==> config.mk <==
export PLATFORM = asap7
export DESIGN_NAME = tis_prog_loader
export DESIGN_NICKNAME = d
export VERILOG_FILES = /design/src/rtl/tis_prog_loader.sv
export SDC_FILE = /design/constraint.sdc
export NUM_CORES = 1
export LEC_CHECK = 0
export BUFFER_PORTS_ARGS = -buffer_cell BUFx3_ASAP7_75t_R
export CELL_PAD_IN_SITES_DETAIL_PLACEMENT = 0
export CELL_PAD_IN_SITES_GLOBAL_PLACEMENT = 1
export CORE_ASPECT_RATIO = 0.5
export CORE_MARGIN = 1
export CORE_UTILIZATION = 42
export CORNER = TC
export DETAILED_ROUTE_END_ITERATION = 10
export HOLD_SLACK_MARGIN = 12.0
export PLACE_DENSITY_LB_ADDON = 0.3
export SKIP_LAST_GASP = 1
export SYNTH_ARGS = -nofsm -noshare
export SYNTH_HDL_FRONTEND = slang
export SYNTH_SLANG_ARGS = --single-unit
==> constraint.sdc <==
# times in ps, capacitances in fF
create_clock -name clk -period 290 [get_ports clk]
set_input_delay 0 -clock clk [delete_from_list [all_inputs] [get_ports clk]]
set_output_delay 0 -clock clk [all_outputs]
set_load 5 [all_outputs]
==> src/rtl/tis_prog_loader.sv <==
// Program loader: parses a framed byte stream into per-core instruction and
// length tables, holding the cores in reset until the frame checksum is good.
module tis_prog_loader #(
  parameter int unsigned NUM_CORES = 12,
  parameter int unsigned MAX_INSTR = 15,
  parameter int unsigned INSTR_W   = 16
) (
  input  logic               clk,
  input  logic               rst,
  input  logic               in_valid,
  input  logic [7:0]         in_data,
  output logic               in_ready,
  output logic               prog_we,
  output logic [7:0]         prog_addr,
  output logic [INSTR_W-1:0] prog_wdata,
  output logic               len_we,
  output logic [3:0]         len_addr,
  output logic [3:0]         len_wdata,
  output logic               core_rst,
  output logic               done,
  output logic               error
);

  localparam int unsigned AW = 8;
  localparam int unsigned CW = 4;
  localparam int unsigned BW = 8;

  localparam logic [BW-1:0] SYNC      = 8'hA5;
  localparam logic [BW-1:0] MAX_LEN_B = BW'(MAX_INSTR);
  localparam logic [CW-1:0] MAX_LEN   = CW'(MAX_INSTR);
  localparam logic [CW-1:0] LAST_SLOT = CW'(MAX_INSTR - 1);
  localparam logic [CW-1:0] LAST_CORE = CW'(NUM_CORES - 1);
  localparam logic [AW-1:0] STRIDE    = AW'(MAX_INSTR);

  typedef enum logic [2:0] {
    S_IDLE, S_LEN, S_HI, S_LO, S_PAD, S_CSUM, S_RUN
  } state_t;

  state_t state, state_nxt;

  logic [CW-1:0] c_q, c_d;
  logic [CW-1:0] i_q, i_d;
  logic [CW-1:0] len_q, len_d;
  logic [AW-1:0] base_q, base_d;
  logic [BW-1:0] hi_q, hi_d;
  logic [BW-1:0] csum_q, csum_d;

  logic               prog_we_d;
  logic [AW-1:0]      prog_addr_d;
  logic [INSTR_W-1:0] prog_wdata_d;
  logic               len_we_d;
  logic [CW-1:0]      len_addr_d;
  logic [CW-1:0]      len_wdata_d;
  logic               core_rst_d;
  logic               done_d;
  logic               error_d;

  logic          acc;
  logic          last_core;
  logic          last_word;
  logic [AW-1:0] slot_addr;

  assign acc       = in_valid & in_ready;
  assign last_core = (c_q == LAST_CORE);
  assign last_word = (i_q == len_q - CW'(1));
  assign slot_addr = base_q + AW'(i_q);

  // State register
  always_ff @(posedge clk) begin
    if (rst) state <= S_IDLE;
    else     state <= state_nxt;
  end

  // Next-state decode
  always_comb begin
    state_nxt = state;
    case (state)
      S_IDLE, S_RUN: begin
        if (acc && in_data == SYNC) state_nxt = S_LEN;
      end
      S_LEN: begin
        if (acc) begin
          if (in_data > MAX_LEN_B)   state_nxt = S_IDLE;
          else if (in_data != 8'h00) state_nxt = S_HI;
          else                       state_nxt = S_PAD;
        end
      end
      S_HI: begin
        if (acc) state_nxt = S_LO;
      end
      S_LO: begin
        if (acc) begin
          if (!last_word)            state_nxt = S_HI;
          else if (len_q != MAX_LEN) state_nxt = S_PAD;
          else if (last_core)        state_nxt = S_CSUM;
          else                       state_nxt = S_LEN;
        end
      end
      S_PAD: begin
        if (i_q == LAST_SLOT) state_nxt = last_core ? S_CSUM : S_LEN;
      end
      S_CSUM: begin
        if (acc) state_nxt = (in_data == csum_q) ? S_RUN : S_IDLE;
      end
      default: state_nxt = S_IDLE;
    endcase
  end

  // Handshake and next values of the registered datapath/outputs
  always_comb begin
    in_ready     = (state != S_PAD);
    c_d          = c_q;
    i_d          = i_q;
    len_d        = len_q;
    base_d       = base_q;
    hi_d         = hi_q;
    csum_d       = csum_q;
    prog_we_d    = 1'b0;
    prog_addr_d  = prog_addr;
    prog_wdata_d = prog_wdata;
    len_we_d     = 1'b0;
    len_addr_d   = len_addr;
    len_wdata_d  = len_wdata;
    core_rst_d   = core_rst;
    done_d       = done;
    error_d      = error;
    case (state)
      S_IDLE, S_RUN: begin
        if (acc && in_data == SYNC) begin
          c_d        = '0;
          base_d     = '0;
          csum_d     = '0;
          error_d    = 1'b0;
          done_d     = 1'b0;
          core_rst_d = 1'b1;
        end
      end
      S_LEN: begin
        if (acc) begin
          csum_d = csum_q ^ in_data;
          if (in_data > MAX_LEN_B) begin
            error_d = 1'b1;
          end else begin
            len_we_d    = 1'b1;
            len_addr_d  = c_q;
            len_wdata_d = in_data[CW-1:0];
            len_d       = in_data[CW-1:0];
            i_d         = '0;
          end
        end
      end
      S_HI: begin
        if (acc) begin
          csum_d = csum_q ^ in_data;
          hi_d   = in_data;
        end
      end
      S_LO: begin
        if (acc) begin
          csum_d       = csum_q ^ in_data;
          prog_we_d    = 1'b1;
          prog_addr_d  = slot_addr;
          prog_wdata_d = INSTR_W'({hi_q, in_data});
          i_d          = i_q + CW'(1);
          // A full-length program skips padding, so advance the core here
          if (last_word && len_q == MAX_LEN && !last_core) begin
            c_d    = c_q + CW'(1);
            base_d = base_q + STRIDE;
          end
        end
      end
      S_PAD: begin
        prog_we_d    = 1'b1;
        prog_addr_d  = slot_addr;
        prog_wdata_d = '0;
        i_d          = i_q + CW'(1);
        if (i_q == LAST_SLOT && !last_core) begin
          c_d    = c_q + CW'(1);
          base_d = base_q + STRIDE;
        end
      end
      S_CSUM: begin
        if (acc) begin
          if (in_data == csum_q) begin
            done_d     = 1'b1;
            core_rst_d = 1'b0;
          end else begin
            error_d = 1'b1;
          end
        end
      end
      default: ;
    endcase
  end

  // Datapath and output registers
  always_ff @(posedge clk) begin
    if (rst) begin
      c_q        <= '0;
      i_q        <= '0;
      len_q      <= '0;
      base_q     <= '0;
      hi_q       <= '0;
      csum_q     <= '0;
      prog_we    <= 1'b0;
      prog_addr  <= '0;
      prog_wdata <= '0;
      len_we     <= 1'b0;
      len_addr   <= '0;
      len_wdata  <= '0;
      core_rst   <= 1'b1;
      done       <= 1'b0;
      error      <= 1'b0;
    end else begin
      c_q        <= c_d;
      i_q        <= i_d;
      len_q      <= len_d;
      base_q     <= base_d;
      hi_q       <= hi_d;
      csum_q     <= csum_d;
      prog_we    <= prog_we_d;
      prog_addr  <= prog_addr_d;
      prog_wdata <= prog_wdata_d;
      len_we     <= len_we_d;
      len_addr   <= len_addr_d;
      len_wdata  <= len_wdata_d;
      core_rst   <= core_rst_d;
      done       <= done_d;
      error      <= error_d;
    end
  end

endmodule
==> impl_metrics.tcl, run 1 <==
set metrics [dict create \
    place.gp.congestion 0.548 \
    worstSkewPairLatency_ps 64 \
    drt-pass1-iter-count 4 \
    clock_sinks 72 \
    htreeDepth 3 \
    crit_arrival_ps 359 \
    synth-main-ff-cell "DFFHQNx1" \
    gr-total-overflow 0 \
    maxSlewHeadroom_pct 66.9 \
    min_period_over_period_pct 103 \
    slowest_delay_ps 73 \
    wl_m2_um 547 \
    grt_start_max_net_pins 57 \
    crit_type "flop to flop" \
    start_util_pct 43.9 \
    rsz0062_at_grt "yes" \
    hold_violations 0 \
    seq_power_share_pct 37.6 \
    root_buffer "BUFx4" \
    drive_gt1_share_pct 47.1 \
    finClkSkew_ps 3.75 \
    required_ps 350 \
    via_count 4568 \
    place_area_um2 68.0 \
    design_area_um2 73.9 \
    ys_seq_area_share_pct 35.1 \
    die_height_um 10.4 \
    core_area_um2 136 \
    first_iter_violations 120 \
    critPathMaxFanout 4 \
    grt_first_pass_wirelength_um 2050 \
    syn_to_final_growth_pct 23.5 \
    critPathBufInv 1 \
    cts_tree "done" \
    m4WireLength_um 90 \
    synthesis.nets 483 \
    yosys.area.top_type "DFFHQNx1" \
    netlist_instances 470 \
    worstMarginPinSlew_ps 106 \
    p_leak_nw 81.4 \
    slew_violations 0 \
    whs_ps 14.6 \
    viasPerCell 6.98 \
    drv_cap 0 \
    synth.area.top_cells "DFFHQNx1 35%, OA211x2 5.3%, AND2x2 5.0%" \
    combPwrFrac_pct 37.3 \
    hp-class "input pin to flop" \
    io_pins 49 \
    ant_nets 0 \
    wl_per_cell_um 1.95 \
    clkTransAtPathRegs_ps 25 \
    period_minus_slack_ps 299 \
    cts_buffer_depth 2 \
    ys_async_sr_fraction_pct 0 \
    path_cells "NOR2x2, FAx1, MAJx2, MAJx2, OR3x1, BUFx3, OR3x1, AO32x1" \
    status "complete, but fails checks" \
    violations "setup timing" \
    end_kind "flop" \
    path_delay_family "adder cells" \
    switching_power_mw 0.311 \
    syn_area_per_cell_um2 0.127 \
    switching_share_pct 34.0 \
    setup_viol 7 \
    rows 30 \
    worstSetupStartpointType "flop" \
    synth_top_area_share_pct 35.1 \
    diodes 0 \
    dp_slack_ps -9.99 \
    grt_usage_pct 8.00 \
    io_buffers 48 \
    syn_area_um2 59.9 \
    yosysWarnings 1 \
    wl_m3_um 606 \
    p_per_area_nw_per_um2 12400 \
    p_clk_share_pct 25.1 \
    max_freq_mhz 3350 \
    drcViolationCount 0 \
    tritoncts.num_buffers 9 \
    dpl.hpwl_um 846 \
    die_area_um2 197 \
    synth-seq-cells 72 \
    internal_power_mw 0.604 \
    ys_types 43 \
    vdd_drop_max_mv 3.38 \
    crit_slowest_cell "DFFHQNx1" \
    nets 602 \
    layout_setup_ws_ps -8.51 \
    die_x_um 18.9 \
    wl_um 1280 \
    grt_pass1_vias 4153 \
]
-- power groups by stage --
stage | Combinational, mW | Sequential (mW) | Clock [mW]
after global placement | 0.314 | 0.357 | 0
after CTS | 0.326 | 0.344 | 0.233
after detailed placement | 0.315 | 0.357 | 0
after floorplan | 0.241 | 0.355 | 0
final | 0.341 | 0.345 | 0.230
after global routing | 0.356 | 0.346 | 0.242
-- final cells by class --
type                       instances  area (um^2)
tap                               60         1.75
fill                             776         62.5
inverter                          67         3.09
sequential                        72         21.0
clock buffer                      11         1.56
multi-input combinational        298         33.7
clock inverter                     5        0.423
timing repair buffer             141         12.5
-- stage by stage --
stage | utilization (%) | cells | TNS (ps) | power (mW)
floorplan | - | 470 | -39.3 | 0.596
global placement | 49.9 | 596 | -29.4 | 0.671
detailed placement | 49.9 | 596 | -38.1 | 0.673
CTS | 53.4 | 648 | -41.3 | 0.903
global route | 54.2 | 654 | -124 | 0.944
finish | 54.2 | 654 | -29.1 | 0.916
-- cells by family (layout without fill, tap and decap cells) --
group / count (synthesis) / count (layout) / synth area share, %
AO/OA/AOI/OAI: 104 / 104 / 20.9
XOR/XNOR: 19 / 19 / 5.09
adder cells (fa/ha/maj): 4 / 4 / 1.12
buffers and inverters: 100 / 224 / 10.2
flip-flops: 72 / 72 / 35.1
AND/OR/NAND/NOR: 171 / 171 / 27.7
-- repair_timing --
item | 4_1_cts | 5_1_grt
hold endpoints to repair | 32 | 0
pin swaps | 9 | 29
setup endpoints to repair | 17 | 30
setup buffers | 4 | 5
cloned | 0 | 1
hold buffers | 33 | 0
gates resized for setup | 4 | 12
-- worst paths after layout --
check / from / end / depth (start not counted) / slack [ps]
worst max-delay path: i_q[0]$_SDFFE_PP0P_ / prog_addr[7]$_SDFFE_PP0P_ / 8 / -9
worst min register to register: done$_SDFFE_PP0P_ / done$_SDFFE_PP0P_ / 1 / 59
worst max register to register: i_q[0]$_SDFFE_PP0P_ / prog_addr[7]$_SDFFE_PP0P_ / 8 / -9
worst min-delay path: in_data[3] / hi_q[3]$_SDFFE_PP0P_ / 4 / 15
-- metal layers --
metal / global-route usage [%] / part of all wire, %
M7: 0 / 0
M6: 0 / 0
M5: 2.05 / 2.5
M4: 2.17 / 7.1
M3: 15.3 / 47
M2: 19.3 / 43
-- cells in the mapped netlist (3+ instances only) --
cell / instances
DFFHQNx1: 72
INVx1: 64
AND2x2: 34
NAND2x1: 32
OR3x1: 30
OA211x2: 27
AO32x1: 22
BUFx2: 22
AO21x1: 16
NOR2x1: 15
AND3x1: 14
OAI22x1: 12
XNOR2x2: 11
OR2x2: 10
OR4x1: 10
NOR3x1: 9
XOR2x2: 8
AND4x1: 6
AOI21x1: 6
BUFx3: 5
OA21x2: 5
AO221x1: 4
BUFx6f: 4
OAI21x1: 4
AOI211x1: 3
NAND2x2: 3
-- registers in the layout, indices dropped and copies added (netlist names) --
| name | count |
|---|---|
| len_q | 4 |
| c_q | 4 |
| hi_q | 8 |
| csum_q | 8 |
| core_rst | 1 |
| len_we | 1 |
| prog_addr | 8 |
| done | 1 |
| base_q | 8 |
| prog_we | 1 |
| prog_wdata | 16 |
| error | 1 |
| i_q | 4 |
| state | 3 |
| len_addr | 4 |
-- cell usage in the layout, fill, tap and decap left out, drive strengths merged, types with 8 or more instances in the layout --
master,count
BUF,152
DFFHQN,72
INV,72
NAND2,35
AND2,34
OR3,30
OA211,27
AO32,23
NOR2,17
AO21,16
AND3,16
OAI22,12
XNOR2,11
OR4,10
OR2,10
NOR3,9
XOR2,8
-- tightest hold or removal path: stages --
cell,delay [ps]
BUFx2,15
BUFx3,20
BUFx2,26
OA211x2,32
No activity file was read; power rests on OpenSTA's default activity.
==> inputs of run 2 (changes only) <==
Settings changed: CORE_UTILIZATION 42 to 44, CTS_BUF_LIST set to BUFx4_ASAP7_75t_R.
==> run 2 against run 1 <==
  * The flow still finishes with violations (setup timing)
  * Clock power shrank 16%
  * Critical endpoint is now state[1]$_SDFFE_PP0P_
  * Worst setup slack better by 3.6 ps
  * Sequential share of layout area fell by 0.17 points
  * Highest routed layer unchanged
==> impl_metrics.tcl, run 2 (synthesis gave the netlist of run 1 again) <==
set metrics [dict create \
    status "complete, but fails checks" \
    violations "setup timing" \
    min_period_over_period_pct 102 \
    clock_sinks 72 \
    die_height_um 10.2 \
    drive_gt1_share_pct 47.9 \
    critPathBufInv 1 \
    die_area_um2 190 \
    p_leak_nw 81.6 \
    largest_reg_flops 16 \
    max_freq_mhz 3390 \
    viasPerCell 6.96 \
    dpl.hpwl_um 872 \
    cts_tree "done" \
    largest-register "prog_wdata" \
    drcViolationCount 0 \
    m4WireLength_um 103 \
    final_common_cell "BUFx3" \
    worstSetupEndpoint "state[1]$_SDFFE_PP0P_" \
    power.total_mw 0.893 \
    start_util_pct 45.0 \
    path_cells "AND3x1, XNOR2x2, OA211x2, BUFx6f, OR3x1, AO221x1, AOI21x1" \
    whs_ps 19.8 \
    setup_viol 8 \
    diodes 0 \
    wl_m2_um 553 \
    worstMarginPinSlew_ps 133 \
    htreeDepth 3 \
    wl_m3_um 597 \
    startpoint "len_q[1]$_SDFFE_PP0P_" \
    via_count 4612 \
    maxSlewHeadroom_pct 58.6 \
    cts_buffer_depth 2 \
    core_area_um2 133 \
    reg2regPathDepth 7 \
    crit_slowest_cell "DFFHQNx1" \
    vdd_drop_max_mv 3.59 \
    wl_per_cell_um 1.94 \
    placedCellCount 601 \
    slew_violations 0 \
    period_minus_slack_ps 295 \
    drv_cap 0 \
    grt_first_pass_wirelength_um 2030 \
    crit_arrival_ps 344 \
    nets 611 \
    ant_nets 0 \
    fin_cells 663 \
    clkTransAtPathRegs_ps 29 \
    p_per_area_nw_per_um2 12000 \
    reg2reg_slack_ps -5 \
    layout_setup_ws_ps -4.96 \
    path_delay_family "compound AO/OA/AOI/OAI gates" \
    tritoncts.num_buffers 9 \
    end_kind "flop" \
    die_x_um 18.5 \
    crit_type "flop to flop" \
    gr-total-overflow 0 \
    grt_start_max_net_pins 37 \
    root_buffer "BUFx4" \
    rsz0062_at_grt "yes" \
    worstSetupStartpointType "flop" \
    r2r_end "state[1]$_SDFFE_PP0P_" \
    place.gp.congestion 0.551 \
    hold_violations 0 \
    drt-pass1-iter-count 4 \
    grt_usage_pct 8.44 \
    reg2reg_from "len_q[1]$_SDFFE_PP0P_" \
    crit_cells 7 \
    finClkSkew_ps 4.42 \
    syn_to_final_growth_pct 24.4 \
    final_cell_mix "106 x BUFx3, 69 x DFFHQNx1, 63 x INVx1, 34 x BUFx2, 32 x AND2x2" \
    required_ps 339 \
    slowest_delay_ps 73 \
    grt_pass1_vias 4295 \
    io_pins 49 \
    rows 30 \
    first_iter_violations 70 \
    hp-class "input pin to flop" \
    wl_um 1290 \
    io_buffers 48 \
    worstSkewPairLatency_ps 64 \
    critPathMaxFanout 6 \
]
## run 2: cell types whose count changed in the layout (fill, tap and decap cells not counted), sizes merged
| cell | delta |
|---|---|
| CKINVDC | +2 |
| BUF | +7 |
## run 2: what timing repair did
action,in CTS,in global routing
hold endpoints to repair,35,0
hold buffers,33,0
endpoints found under the setup margin,19,28
resized for setup,4,8
cloned,1,0
pin swaps,18,14
setup buffers,8,4
## run 2: worst reg2reg max path, delay by kind of cell, from the launching register on
family                    cells  stage delay, ps
buffers and inverters         1              23
xor gates and xnor gates      1              35
AOI/OAI and AO/OA             3              88
and+or+nand+nor               2              60
DFF                           1              73
## run 2: worst min-delay path by stage
stage	from	to	cells past startpoint
after CTS	rst	prog_wdata[5]$_SDFFE_PP0P_	6
after global placement	in_data[7]	len_we$_SDFF_PP0_	3
after floorplan	in_data[0]	hi_q[0]$_SDFFE_PP0P_	1
after detailed placement	in_data[7]	len_we$_SDFF_PP0_	3
after global routing	rst	prog_wdata[3]$_SDFFE_PP0P_	6
final	rst	prog_wdata[0]$_SDFFE_PP0P_	6
## run 2: layout make-up
type / instances / area [um^2]
Multi-Input combinational cell: 298 / 33.4
Sequential cell: 72 / 21.0
Inverter: 67 / 3.12
Clock inverter: 7 / 1.06
Timing Repair Buffer: 150 / 13.2
Tap cell: 60 / 1.75
Clock buffer: 9 / 0.919
Fill cell: 709 / 58.5
## run 2: per-stage QoR
step | setup TNS, ps | area (um^2) | setup WS [ps] | util, %
4_1_cts | -16.4 | 73.7 | -6.00 | 55.5
2_1_floorplan | -39.3 | 60.3 | -19.0 | -
3_5_place_dp | -67.3 | 68.5 | -11.2 | 51.5
6_report | -15.8 | 74.4 | -4.96 | 56.0
3_3_place_gp | -31.3 | 68.5 | -5.56 | 51.5
5_1_grt | -105 | 74.4 | -12.4 | 56.0
## run 2: routing by layer
metal / track usage (%) / vias up / share of wire, %
M7: 0 / - / 0
M2: 20.0 / 2493 / 43
M6: 0 / 0 / 0
M4: 2.60 / 36 / 8.0
M5: 1.82 / 0 / 2.6
M3: 16.4 / 212 / 46
M1: - / 1871 / -
## run 2: where the power goes
group | internal [mW] | switching [mW]
Sequential | 0.327 | 0.0194
Combinational | 0.176 | 0.178
Clock | 0.0691 | 0.124
==> inputs of run 3 (changes only) <==
--- a/config.mk
+++ b/config.mk
@@ -16,5 +16,5 @@
 export DETAILED_ROUTE_END_ITERATION = 10
 export HOLD_SLACK_MARGIN = 12.0
-export PLACE_DENSITY_LB_ADDON = 0.3
+export PLACE_DENSITY_LB_ADDON = 0.08
 export SKIP_LAST_GASP = 1
 export SYNTH_ARGS = -nofsm -noshare
==> constraint.sdc (replaced) <==
# times in ps, capacitances in fF
create_clock -name clk -period 260 [get_ports clk]
set_input_delay 39 -clock clk [delete_from_list [all_inputs] [get_ports clk]]
set_output_delay 39 -clock clk [all_outputs]
set_load 5 [all_outputs]
==> run 3 against run 2 <==
  * Global-route usage up 0.48 points
  * Fmax down 1.5%
  * Utilization up 3.5 points
  * Hold slack worse by 3.2 ps
  * Count of clock-buffer cells in the layout unchanged
  * Via count up 3.3%
  * Highest routed layer unchanged
  * Largest power group unchanged
  * The flow still finishes with violations (setup timing)
  * Sequential share of layout area down 1.7 points
  * Cell area up 6.2%
  * Critical path depth unchanged
  * Clock power up 12%
  * Die area unchanged
  * Register-to-register slack worse by 35 ps
==> impl_metrics.tcl, run 3 (synthesis gave the netlist of run 1 again) <==
set metrics [dict create \
    critPathBufInv 2 \
    viasPerCell 6.98 \
    die_height_um 10.2 \
    hp-class "input pin to flop" \
    setup_viol 70 \
    holdPathStages 3 \
    htreeDepth 3 \
    holdPathEnd "prog_wdata[3]$_SDFFE_PP0P_" \
    first_iter_violations 83 \
    worstSkewPairLatency_ps 65 \
    final_cell_mix "131 x BUFx3, 69 x DFFHQNx1, 60 x INVx1, 32 x AND2x2, 31 x BUFx6f" \
    rsz0062_at_grt "yes" \
    wl_um 1350 \
    maxSlewHeadroom_pct 76.0 \
    grt_first_pass_wirelength_um 2120 \
    final_common_cell "BUFx3" \
    p_per_area_nw_per_um2 13500 \
    die_x_um 18.5 \
    finClkSkew_ps 4.31 \
    ctsHoldBuffers 0 \
    place.gp.congestion 0.553 \
    use_m4_pct 3.33 \
    tritoncts.num_buffers 9 \
    cts_tree "done" \
    ant_nets 0 \
    rows 30 \
    via_count 4762 \
    top_usage_layer "M2" \
    slew_violations 0 \
    largest_reg_flops 16 \
    crit_type "flop to flop" \
    grt_pass1_vias 4353 \
    die_area_um2 190 \
    nets 630 \
    start_util_pct 45.0 \
    dpl.hpwl_um 951 \
    diodes 0 \
    path_delay_family "simple AND/OR/NAND/NOR gates" \
    grt_usage_pct 8.92 \
    io_pins 49 \
    grt_start_max_net_pins 56 \
    crit_slowest_cell "DFFHQNx2" \
    worstMarginPinSlew_ps 76.7 \
    fin_cells 682 \
    layout_setup_ws_ps -39.5 \
    p_leak_nw 94.8 \
    max_freq_mhz 3340 \
    drive_gt1_share_pct 51.1 \
    wl_per_cell_um 1.98 \
    largest-register "prog_wdata" \
    io_buffers 48 \
    hold_violations 0 \
    critPathMaxFanout 7 \
    slowest_delay_ps 74 \
    drcViolationCount 0 \
    vdd_drop_max_mv 5.62 \
    min_period_over_period_pct 115 \
    path_cells "BUFx6f, BUFx12f, OR3x1, OR5x2, NAND2x2, AND5x2, OA21x2" \
    reg2reg_from "state[0]$_SDFFE_PP0P_" \
    gr-total-overflow 0 \
    hp-start "in_data[3]" \
    required_ps 312 \
    reg2reg_slack_ps -40 \
    violations "setup timing" \
    use_m2_pct 21.4 \
    worstSetupStartpointType "flop" \
    period_minus_slack_ps 300 \
    crit_arrival_ps 351 \
    clkTransAtPathRegs_ps 28 \
    drt-pass1-iter-count 4 \
    placedCellCount 637 \
    core_area_um2 133 \
    root_buffer "BUFx4" \
    drv_cap 0 \
    reg2regPathDepth 7 \
    dp_slack_ps -41.6 \
    cts_buffer_depth 2 \
    status "complete, but fails checks" \
    syn_to_final_growth_pct 32.1 \
    clock_sinks 72 \
    r2r_end "i_q[2]$_SDFFE_PP0P_" \
    end_kind "flop" \
    m3_usage_pct 17.0 \
]
[run 3: cell types whose count changed in the layout (fill, tap and decap cells not counted), sizes merged]
cell     delta
BUF        +17
INV         +1
CKINVDC     -1
OR2         +1
NAND2       +1
[run 3: final cells by class]
type                    instances  area, um^2
well taps                      60        1.75
flip-flops and latches         72        21.0
inverters                      67        3.18
fillers                       736        53.9
clock buffers                   9       0.919
multi-input cells             300        34.3
clock inverters                 7       0.875
repair buffers                167        17.0
[run 3: metal layers]
| layer | wire length, um | vias up |
|---|---|---|
| M2 | 594 | 2571 |
| M6 | 0 | 0 |
| M3 | 613 | 243 |
| M7 | 0 | - |
| M4 | 116 | 37 |
| M5 | 28 | 0 |
| M1 | - | 1911 |
[run 3: how the worst max path moves through the flow]
| stage | startpoint | to | slack, ps | depth (start not counted) |
|---|---|---|---|---|
| floorplan | base_q[1]$_SDFFE_PP0P_ | prog_addr[6]$_SDFFE_PP0P_ | -49 | 8 |
| global placement | i_q[0]$_SDFFE_PP0P_ | prog_addr[6]$_SDFFE_PP0P_ | -37 | 8 |
| detailed placement | i_q[1]$_SDFFE_PP0P_ | base_q[7]$_SDFFE_PP0P_ | -42 | 6 |
| CTS | state[0]$_SDFFE_PP0P_ | i_q[2]$_SDFFE_PP0P_ | -38 | 7 |
| global route | state[0]$_SDFFE_PP0P_ | i_q[2]$_SDFFE_PP0P_ | -48 | 7 |
| finish | state[0]$_SDFFE_PP0P_ | i_q[2]$_SDFFE_PP0P_ | -40 | 7 |
[run 3: timing repair]
item	in CTS	in global routing
endpoints found under the setup margin	69	73
gates resized for setup	28	30
setup buffers	19	13
gates cloned	3	0
pin swaps	59	58
[run 3: tightest hold or removal path, delay by kind of cell]
family	cells	cell delay, ps
AO/OA/AOI/OAI	1	23
buffers and inverters	1	18
AND/OR/NAND/NOR	1	18
[run 3: report_power, final]
| part | internal [mW] | switching, mW | total (mW) |
|---|---|---|---|
| clock network | 0.0776 | 0.139 | 0.217 |
| logic | 0.247 | 0.219 | 0.467 |
| registers | 0.365 | 0.0192 | 0.384 |
| total | 0.690 | 0.378 | 1.07 |
[run 3: through the flow]
step	setup TNS (ps)	total power, mW	instance area, um^2	hold slack (ps)	util (%)
2_1_floorplan	-571	0.671	60.8	56.3	-
3_3_place_gp	-1162	0.780	72.1	58.4	54.2
3_5_place_dp	-1234	0.780	72.1	58.1	54.2
4_1_cts	-1360	1.04	77.3	14.7	58.1
5_1_grt	-2045	1.10	79.1	14.9	59.5
6_report	-1528	1.07	79.1	16.6	59.5
